File: config.mk
export PLATFORM = asap7
export DESIGN_NAME = kdw_loader
export DESIGN_NICKNAME = d
export VERILOG_FILES = /design/src/rtl/kdw_loader.sv
export SDC_FILE = /design/constraint.sdc
export NUM_CORES = 1
export LEC_CHECK = 0
export ABC_AREA = 1
export BUFFER_PORTS_ARGS = -buffer_cell BUFx2_ASAP7_75t_R
export CAP_MARGIN = 20
export CORE_MARGIN = 1
export CORE_UTILIZATION = 24
export CORNER = WC
export CTS_BUF_LIST = BUFx16f_ASAP7_75t_R
export CTS_CLUSTER_DIAMETER = 10
export DETAILED_ROUTE_END_ITERATION = 8
export GPL_TIMING_DRIVEN = 0
export HOLD_SLACK_MARGIN = 2.0
export PLACE_DENSITY = 0.51
export SLEW_MARGIN = 20
export SYNTH_ARGS = -nofsm -noshare
export SYNTH_HDL_FRONTEND = slang
export SYNTH_SLANG_ARGS = --single-unit
export TNS_END_PERCENT = 10
File: constraint.sdc
# times in ps, capacitances in fF
create_clock -name clk -period 473 [get_ports clk]
set_clock_uncertainty 15 [all_clocks]
set_input_delay 118.25 -clock clk [delete_from_list [all_inputs] [get_ports clk]]
set_output_delay 118.25 -clock clk [all_outputs]
set_load 1 [all_outputs]
File: src/rtl/kdw_loader.sv
`default_nettype none
// ============================================================================
// Module      : kdw_loader (with ram_pkg)
// Description : Streams depthwise-kernel weights from a DMA valid/ready
//               stream into RAM_KDW, starting at a given base address and
//               wrapping at the end of the RAM.
// Revision    : 1.0 - initial release
// ============================================================================

package ram_pkg;
  localparam int KDW_N_ELEM = 16;
  localparam int WG_W       = 8;
endpackage

module kdw_loader #(
  parameter int N_ELEM = ram_pkg::KDW_N_ELEM,
  parameter int DATA_W = ram_pkg::WG_W
) (
  input  logic                        clk,
  input  logic                        rst_n,
  input  logic                        start,
  input  logic [$clog2(N_ELEM)-1:0]   base,
  input  logic [$clog2(N_ELEM+1)-1:0] count,
  input  logic                        abort,
  input  logic                        in_valid,
  input  logic [DATA_W-1:0]           in_data,
  output logic                        in_ready,
  output logic [$clog2(N_ELEM)-1:0]   ram_addr,
  output logic [DATA_W-1:0]           ram_data,
  output logic                        ram_write,
  output logic                        busy,
  output logic                        done,
  output logic                        err
);

  localparam int AW = $clog2(N_ELEM);
  localparam int CW = $clog2(N_ELEM + 1);

  localparam logic [AW-1:0] C_LAST_ADDR = AW'(N_ELEM - 1);
  localparam logic [AW-1:0] C_PTR_ONE   = AW'(1);
  localparam logic [CW-1:0] C_N_ELEM    = CW'(N_ELEM);
  localparam logic [CW-1:0] C_CNT_ONE   = CW'(1);

  typedef enum logic [1:0] {
    IDLE = 2'd0,
    LOAD = 2'd1,
    FIN  = 2'd2
  } state_t;

  state_t          r_state;
  state_t          w_next;
  logic [AW-1:0]   r_ptr;
  logic [CW-1:0]   r_remaining;
  logic            r_err;
  logic            w_xfer;
  logic            w_accept;
  logic            w_bad_count;

  // A start is only meaningful while idle; later starts are dropped.
  assign w_accept    = (r_state == IDLE) && start;
  assign w_bad_count = (count > C_N_ELEM);

  assign in_ready = (r_state == LOAD) && !abort;
  assign w_xfer   = in_ready && in_valid;
  assign busy     = (r_state != IDLE);
  // FIN is entered on the same edge that registers the final write.
  assign done     = (r_state == FIN);
  assign err      = r_err;

  // State register.
  always_ff @(posedge clk or negedge rst_n) begin
    if (!rst_n) begin
      r_state <= IDLE;
    end else begin
      r_state <= w_next;
    end
  end

  // Next-state decode: zero or oversize counts skip straight to FIN.
  always_comb begin
    w_next = r_state;
    case (r_state)
      IDLE: begin
        if (start) begin
          if ((count == '0) || w_bad_count) begin
            w_next = FIN;
          end else begin
            w_next = LOAD;
          end
        end
      end
      LOAD: begin
        if (abort) begin
          w_next = IDLE;
        end else if (w_xfer && (r_remaining == C_CNT_ONE)) begin
          w_next = FIN;
        end
      end
      FIN:     w_next = IDLE;
      default: w_next = IDLE;
    endcase
  end

  // Pointer, remaining count, error flag and the registered RAM write port.
  always_ff @(posedge clk or negedge rst_n) begin
    if (!rst_n) begin
      r_ptr       <= '0;
      r_remaining <= '0;
      r_err       <= 1'b0;
      ram_write   <= 1'b0;
      ram_addr    <= '0;
      ram_data    <= '0;
    end else begin
      if (w_accept) begin
        r_ptr       <= base;
        r_remaining <= count;
        r_err       <= w_bad_count;
      end else if (w_xfer) begin
        r_remaining <= r_remaining - C_CNT_ONE;
        // Explicit wrap so non-power-of-two depths stay in range.
        r_ptr       <= (r_ptr == C_LAST_ADDR) ? '0 : (r_ptr + C_PTR_ONE);
      end
      ram_write <= w_xfer;
      if (w_xfer) begin
        ram_addr <= r_ptr;
        ram_data <= in_data;
      end
    end
  end

endmodule

`default_nettype wire

==> results.toml, run 1 <==
[synth]
yosysMostFrequentCell = "INVx1"
synth_top_area_share_pct = 44.6
synth_common_cells = "INVx1 (29), DFFASRHQNx1 (25), NOR2x1 (21)"
yosysWarnings = 1
synth_top_area_cell = "DFFASRHQNx1"
syn_avg_cell_area_um2 = 0.135
synth_cell_types = 21
async_flop_share_pct = 100
ys_seq_area_share_pct = 44.6
synth_area_um2 = 21.3
synth_seq_cells = 25
ys_top_cells_by_area = "DFFASRHQNx1 (45%), NOR2x1 (8.6%), NAND2x1 (7.8%)"
ys.flop_type = "DFFASRHQNx1"
syn_inst = 158

[place]
place_area_um2 = 27.1
io_buffers = 38
routabilityCongestion = 0.490
hpwl_um = 309

[cts]
clkSinkCount = 25
post-cts-setup-buffer-count = 0
worstSkewPairLatency_ps = 52
cts.repair.resized = 0
clockRootBuffer = "BUFx16f"
cts_tree = "done"
cts_max_level = 1
numCtsBuffers = 3
hold_buffers = 0
cts.clk_slew.worst_paths_ps = 18
clockBufferDepth = 2

[grt]
grt_pass1_vias = 1405
grt.overflow.total = 0
grt_start_max_net_pins = 26
grt_pass1_wl_um = 650
grt_use_total_pct = 3.87

[layout]
final_nets = 247
synthToLayoutAreaGrowth_pct = 32.2
layout-drive-gt1-share_pct = 28.6
n_antenna_cell = 0
fin_area_um2 = 28.1
num-fill-cells = 445

[critical_path]
worst-path-buf-inv = 2
crit_chain = "INVx1, NOR3x1, BUFx2"
r2r_setup_slack_ps = 85
arrival_ps = 287
max_stage_delay_ps = 124
start_kind = "flip-flop"
crit_slowest_cell = "DFFASRHQNx1"
cp-startpoint = "r_state[1]"
crit_family = "flip-flops"
r2r_end = "r_ptr[2]"
r2r_cells = 6
endpoint = "in_ready"
worst_r2r_startpoint = "r_state[1]"
crit_cells = 3
end_kind = "primary output"
cp.required_ps = 340
critPathMaxFanout = 5
critPathKind = "reg2out"

[floorplan]
initial_core_util_pct = 24.8
die-area_um2 = 130
core_um2 = 85.8
rows = 34
fp.dieW_um = 11.4
fp.dieH_um = 11.4
ios = 39

[worst_hold_path]
hold_path.class = "in2async"

[timing]
setup_viol = 0
maxSlewHeadroom_pct = 46.0
period_minus_slack_ps = 421
rsz0062_at_grt = "no"
max_freq_mhz = 2380
finalHoldViolations = 0
min_period_over_period_pct = 88.9
worst_pin_slew_ps = 173
finalMaxSlewViolations = 0
tns_ps = 0

[routing]
drc = 0
wl_um = 390
dr.pass1.iters = 2
first_iter_violations = 41
wl_per_cell_um = 1.34
avgViaCountPerCell = 4.89
dr_total_vias = 1429
antenna_left = 0

[status]
status = "completed"

[power]
p_per_area_mw_per_mm2 = 10400
peakVddDrop_mv = 2.96
leakagePower_nw = 245

[job]
drv_cap = 0
==> layout make-up <==
cell class	count	area, um2	area share [%]
inverter	29	1.27	4.51
buffer	5	0.481	1.71
tap	68	1.98	7.05
multi-input combinational	98	10.0	35.6
clock buffer	3	0.962	3.42
clock inverter	1	0.0875	0.311
tie	25	1.09	3.89
timing repair buffer	38	2.77	9.85
sequential	25	9.48	33.7
==> registers in the layout (all words and copies together) (netlist names) <==
register and flops:
ram_write 1, r_ptr 4, err 1, r_state 2, ram_addr 4, r_remaining 5, ram_data 8
==> metrics by stage <==
stage                     utilization, %  power [mW]  hold WS (ps)  setup WS [ps]  instances
after CTS                           32.8       0.295          82.3           51.4        292
after floorplan                        -       0.210          75.0            105        182
after global routing                32.8       0.306          81.8           40.0        292
final                               32.8       0.292          82.1           52.5        292
after global placement              31.6       0.240          97.0           66.0        288
after detailed placement            31.6       0.241          97.3           65.4        288
==> per-layer routing <==
metal  track usage (%)  routed length (um)
M2                8.97                 174
M3                7.06                 175
M4                1.62                  24
M5                1.40                  16
M6                   0                   0
M7                   0                   0
==> worst reg2reg max path: cells and delay by family (launching register included) <==
family                 cells  stage delay, ps
AND/OR/NAND/NOR            3              98
buffers and inverters      1              48
AO/OA/AOI/OAI              2              72
flip-flops                 1             124
==> how the worst min path moves through the flow <==
stage	start	to	slack, ps	depth (start not counted)
final	rst_n	r_remaining[4]	82	1
after global routing	in_data[3]	ram_data[3]	82	2
after CTS	in_data[3]	ram_data[3]	82	2
after detailed placement	ram_data[3]	ram_data[3]	97	2
after global placement	ram_data[7]	ram_data[7]	97	2
after floorplan	rst_n	err	75	0
==> power breakdown <==
group	total [mW]	internal, mW	switching [mW]
clock	0.0543	0.0352	0.0190
combinational	0.136	0.0672	0.0686
sequential	0.102	0.0819	0.0199
==> kinds of logic (layout without fill, tap and decap cells) <==
group / Yosys count / count (layout) / synth area share [%]
xor gates and xnor gates: 3 / 3 / 2.26
DFF: 25 / 25 / 44.6
AOI/OAI and AO/OA: 38 / 38 / 18.5
buffers and inverters: 34 / 76 / 8.22
other: 1 / 25 / 0.206
and+or+nand+nor: 57 / 57 / 26.3
==> layout by cell type, fill, tap and decap left out <==
cell / Yosys / layout
INVx1: 29 / 29
DFFASRHQNx1: 25 / 25
AOI22x1: 1 / 1
AND3x1: 2 / 2
NAND2x1: 19 / 19
OAI21x1: 9 / 9
INVx4: 0 / 1
NAND2x2: 3 / 3
BUFx3: 3 / 3
NOR2x2: 1 / 1
NAND3x1: 1 / 1
TIEHIx1: 1 / 25
BUFx16f: 0 / 3
AND2x2: 6 / 6
AO21x1: 16 / 16
OA21x2: 4 / 4
NOR3x1: 4 / 4
NOR2x1: 21 / 21
BUFx2: 1 / 39
XOR2x2: 2 / 2
AOI21x1: 8 / 8
XNOR2x2: 1 / 1
BUFx6f: 1 / 1
Note: power is estimated with default switching activity, not from simulation.
==> run 2, diff against run 1 <==
--- a/config.mk
+++ b/config.mk
@@ -16,7 +16,7 @@
 export DETAILED_ROUTE_END_ITERATION = 8
 export GPL_TIMING_DRIVEN = 0
 export HOLD_SLACK_MARGIN = 2.0
-export PLACE_DENSITY = 0.51
+export PLACE_DENSITY = 0.47
 export SLEW_MARGIN = 20
 export SYNTH_ARGS = -nofsm -noshare
 export SYNTH_HDL_FRONTEND = slang
==> results.toml, run 2 (synthesis results as in run 1) <==
[status]
status = "completed"

[timing]
maxSlewHeadroom_pct = 44.8
tns_ps = 0
whs_ps = 82.2
max_freq_mhz = 2380
finalMaxSlewViolations = 0
finalHoldViolations = 0
period_minus_slack_ps = 421
setup_viol = 0
worst_slack_ps = 52.0
worst_pin_slew_ps = 177
min_period_over_period_pct = 89.0
rsz0062_at_grt = "no"

[layout]
n_antenna_cell = 0
largest_reg_flops = 8
synthToLayoutAreaGrowth_pct = 32.2
largest_register = "ram_data"
finalNonFillerCells = 292
layout-drive-gt1-share_pct = 28.6
final_nets = 247
num-fill-cells = 456
mostFrequentLayoutCell = "BUFx2"
layout_common_cells = "BUFx2 (39), INVx1 (29), DFFASRHQNx1 (25), TIEHIx1 (25), NOR2x1 (21)"
top_regs = "ram_data x8, r_remaining x5"

[power]
seq_power_share_pct = 35.0
p_per_area_mw_per_mm2 = 10400
intPower_mw = 0.184
switching_share_pct = 36.9
combPwrFrac_pct = 46.5
leakagePower_nw = 245
power_switching_mw = 0.108
peakVddDrop_mv = 2.22
power_frac_clock_pct = 18.5

[grt]
grt.overflow.total = 0
grt_pass1_vias = 1361
grt_use_total_pct = 3.89
grt_start_max_net_pins = 26
grt_pass1_wl_um = 654

[place]
hpwl_um = 314
place_inst = 288
io_buffers = 38
dp_slack_ps = 67.5
routabilityCongestion = 0.492

[critical_path]
critPathKind = "reg2out"
end_kind = "primary output"
arrival_ps = 288
start_kind = "flip-flop"
cp.required_ps = 340
critPathMaxFanout = 5

[floorplan]
rows = 34
fp.dieW_um = 11.4
fp.dieH_um = 11.4
ios = 39
die-area_um2 = 130
initial_core_util_pct = 24.8
core_um2 = 85.8

[routing]
wl_m4_um = 17
wl_m3_um = 179
top_layer = "M5"
wl_per_cell_um = 1.39
drc = 0
dr.pass1.iters = 2
routedLengthm2_um = 184
dr_total_vias = 1424
avgViaCountPerCell = 4.88
wl_um = 407
antenna_left = 0
first_iter_violations = 16

[cts]
clkSinkCount = 25
clockRootBuffer = "BUFx16f"
cts_tree = "done"
cts.repair.resized = 0
clockBufferDepth = 2
numCtsBuffers = 3
hold_buffers = 0
cts_max_level = 1
worstSkewPairLatency_ps = 52
post-cts-setup-buffer-count = 0
cts.clk_slew.worst_paths_ps = 17

[job]
drv_cap = 0

[worst_hold_path]
hold_path.class = "in2async"
-- run 2: stage by stage --
step                      power (mW)  util, %  area, um2
after floorplan                0.210        -       22.3
after global placement         0.240     31.6       27.1
after detailed placement       0.241     31.6       27.1
after CTS                      0.296     32.8       28.1
after global routing           0.306     32.8       28.1
final                          0.292     32.8       28.1
-- run 2: critical path, stage by stage, from the launching register on --
cell and delay (ps):
DFFASRHQNx1 124, INVx1 34, NOR3x1 35, BUFx2 42
-- run 2: per-layer routing --
layer	vias up	GRT usage, %
M7	-	0
M6	0	0
M5	0	2.08
M4	22	0.992
M3	50	7.06
M2	761	9.02
M1	591	-
-- run 2: area by class of cell --
type | count | area [um2] | share of cell area, %
Clock inverter | 1 | 0.0875 | 0.311
Buffer | 5 | 0.481 | 1.71
Timing Repair Buffer | 38 | 2.77 | 9.85
Sequential cell | 25 | 9.48 | 33.7
Clock buffer | 3 | 0.962 | 3.42
Multi-Input combinational cell | 98 | 10.0 | 35.6
Tie cell | 25 | 1.09 | 3.89
Tap cell | 68 | 1.98 | 7.05
Inverter | 29 | 1.27 | 4.51
-- run 2: path summary, 6_finish.rpt --
| kind | slack (ps) | depth (start not counted) | to | startpoint |
|---|---|---|---|---|
| worst min-delay path | 82 | 1 | err | rst_n |
| min in group clk | 83 | 2 | ram_data[3] | in_data[3] |
| max in group asynchronous | 323 | 1 | ram_addr[3] | rst_n |
| worst max-delay path | 52 | 3 | in_ready | r_state[1] |
| worst max register to register | 86 | 6 | r_ptr[2] | r_state[1] |
| worst min register to register | 97 | 2 | ram_data[3] | ram_data[3] |
-- run 2: power groups by stage --
stage               registers (mW)  clock network (mW)  logic, mW
finish                       0.102              0.0542      0.136
global route                 0.104              0.0566      0.145
CTS                          0.103              0.0554      0.138
detailed placement           0.103                   0      0.138
global placement             0.103                   0      0.137
floorplan                    0.101                   0      0.108
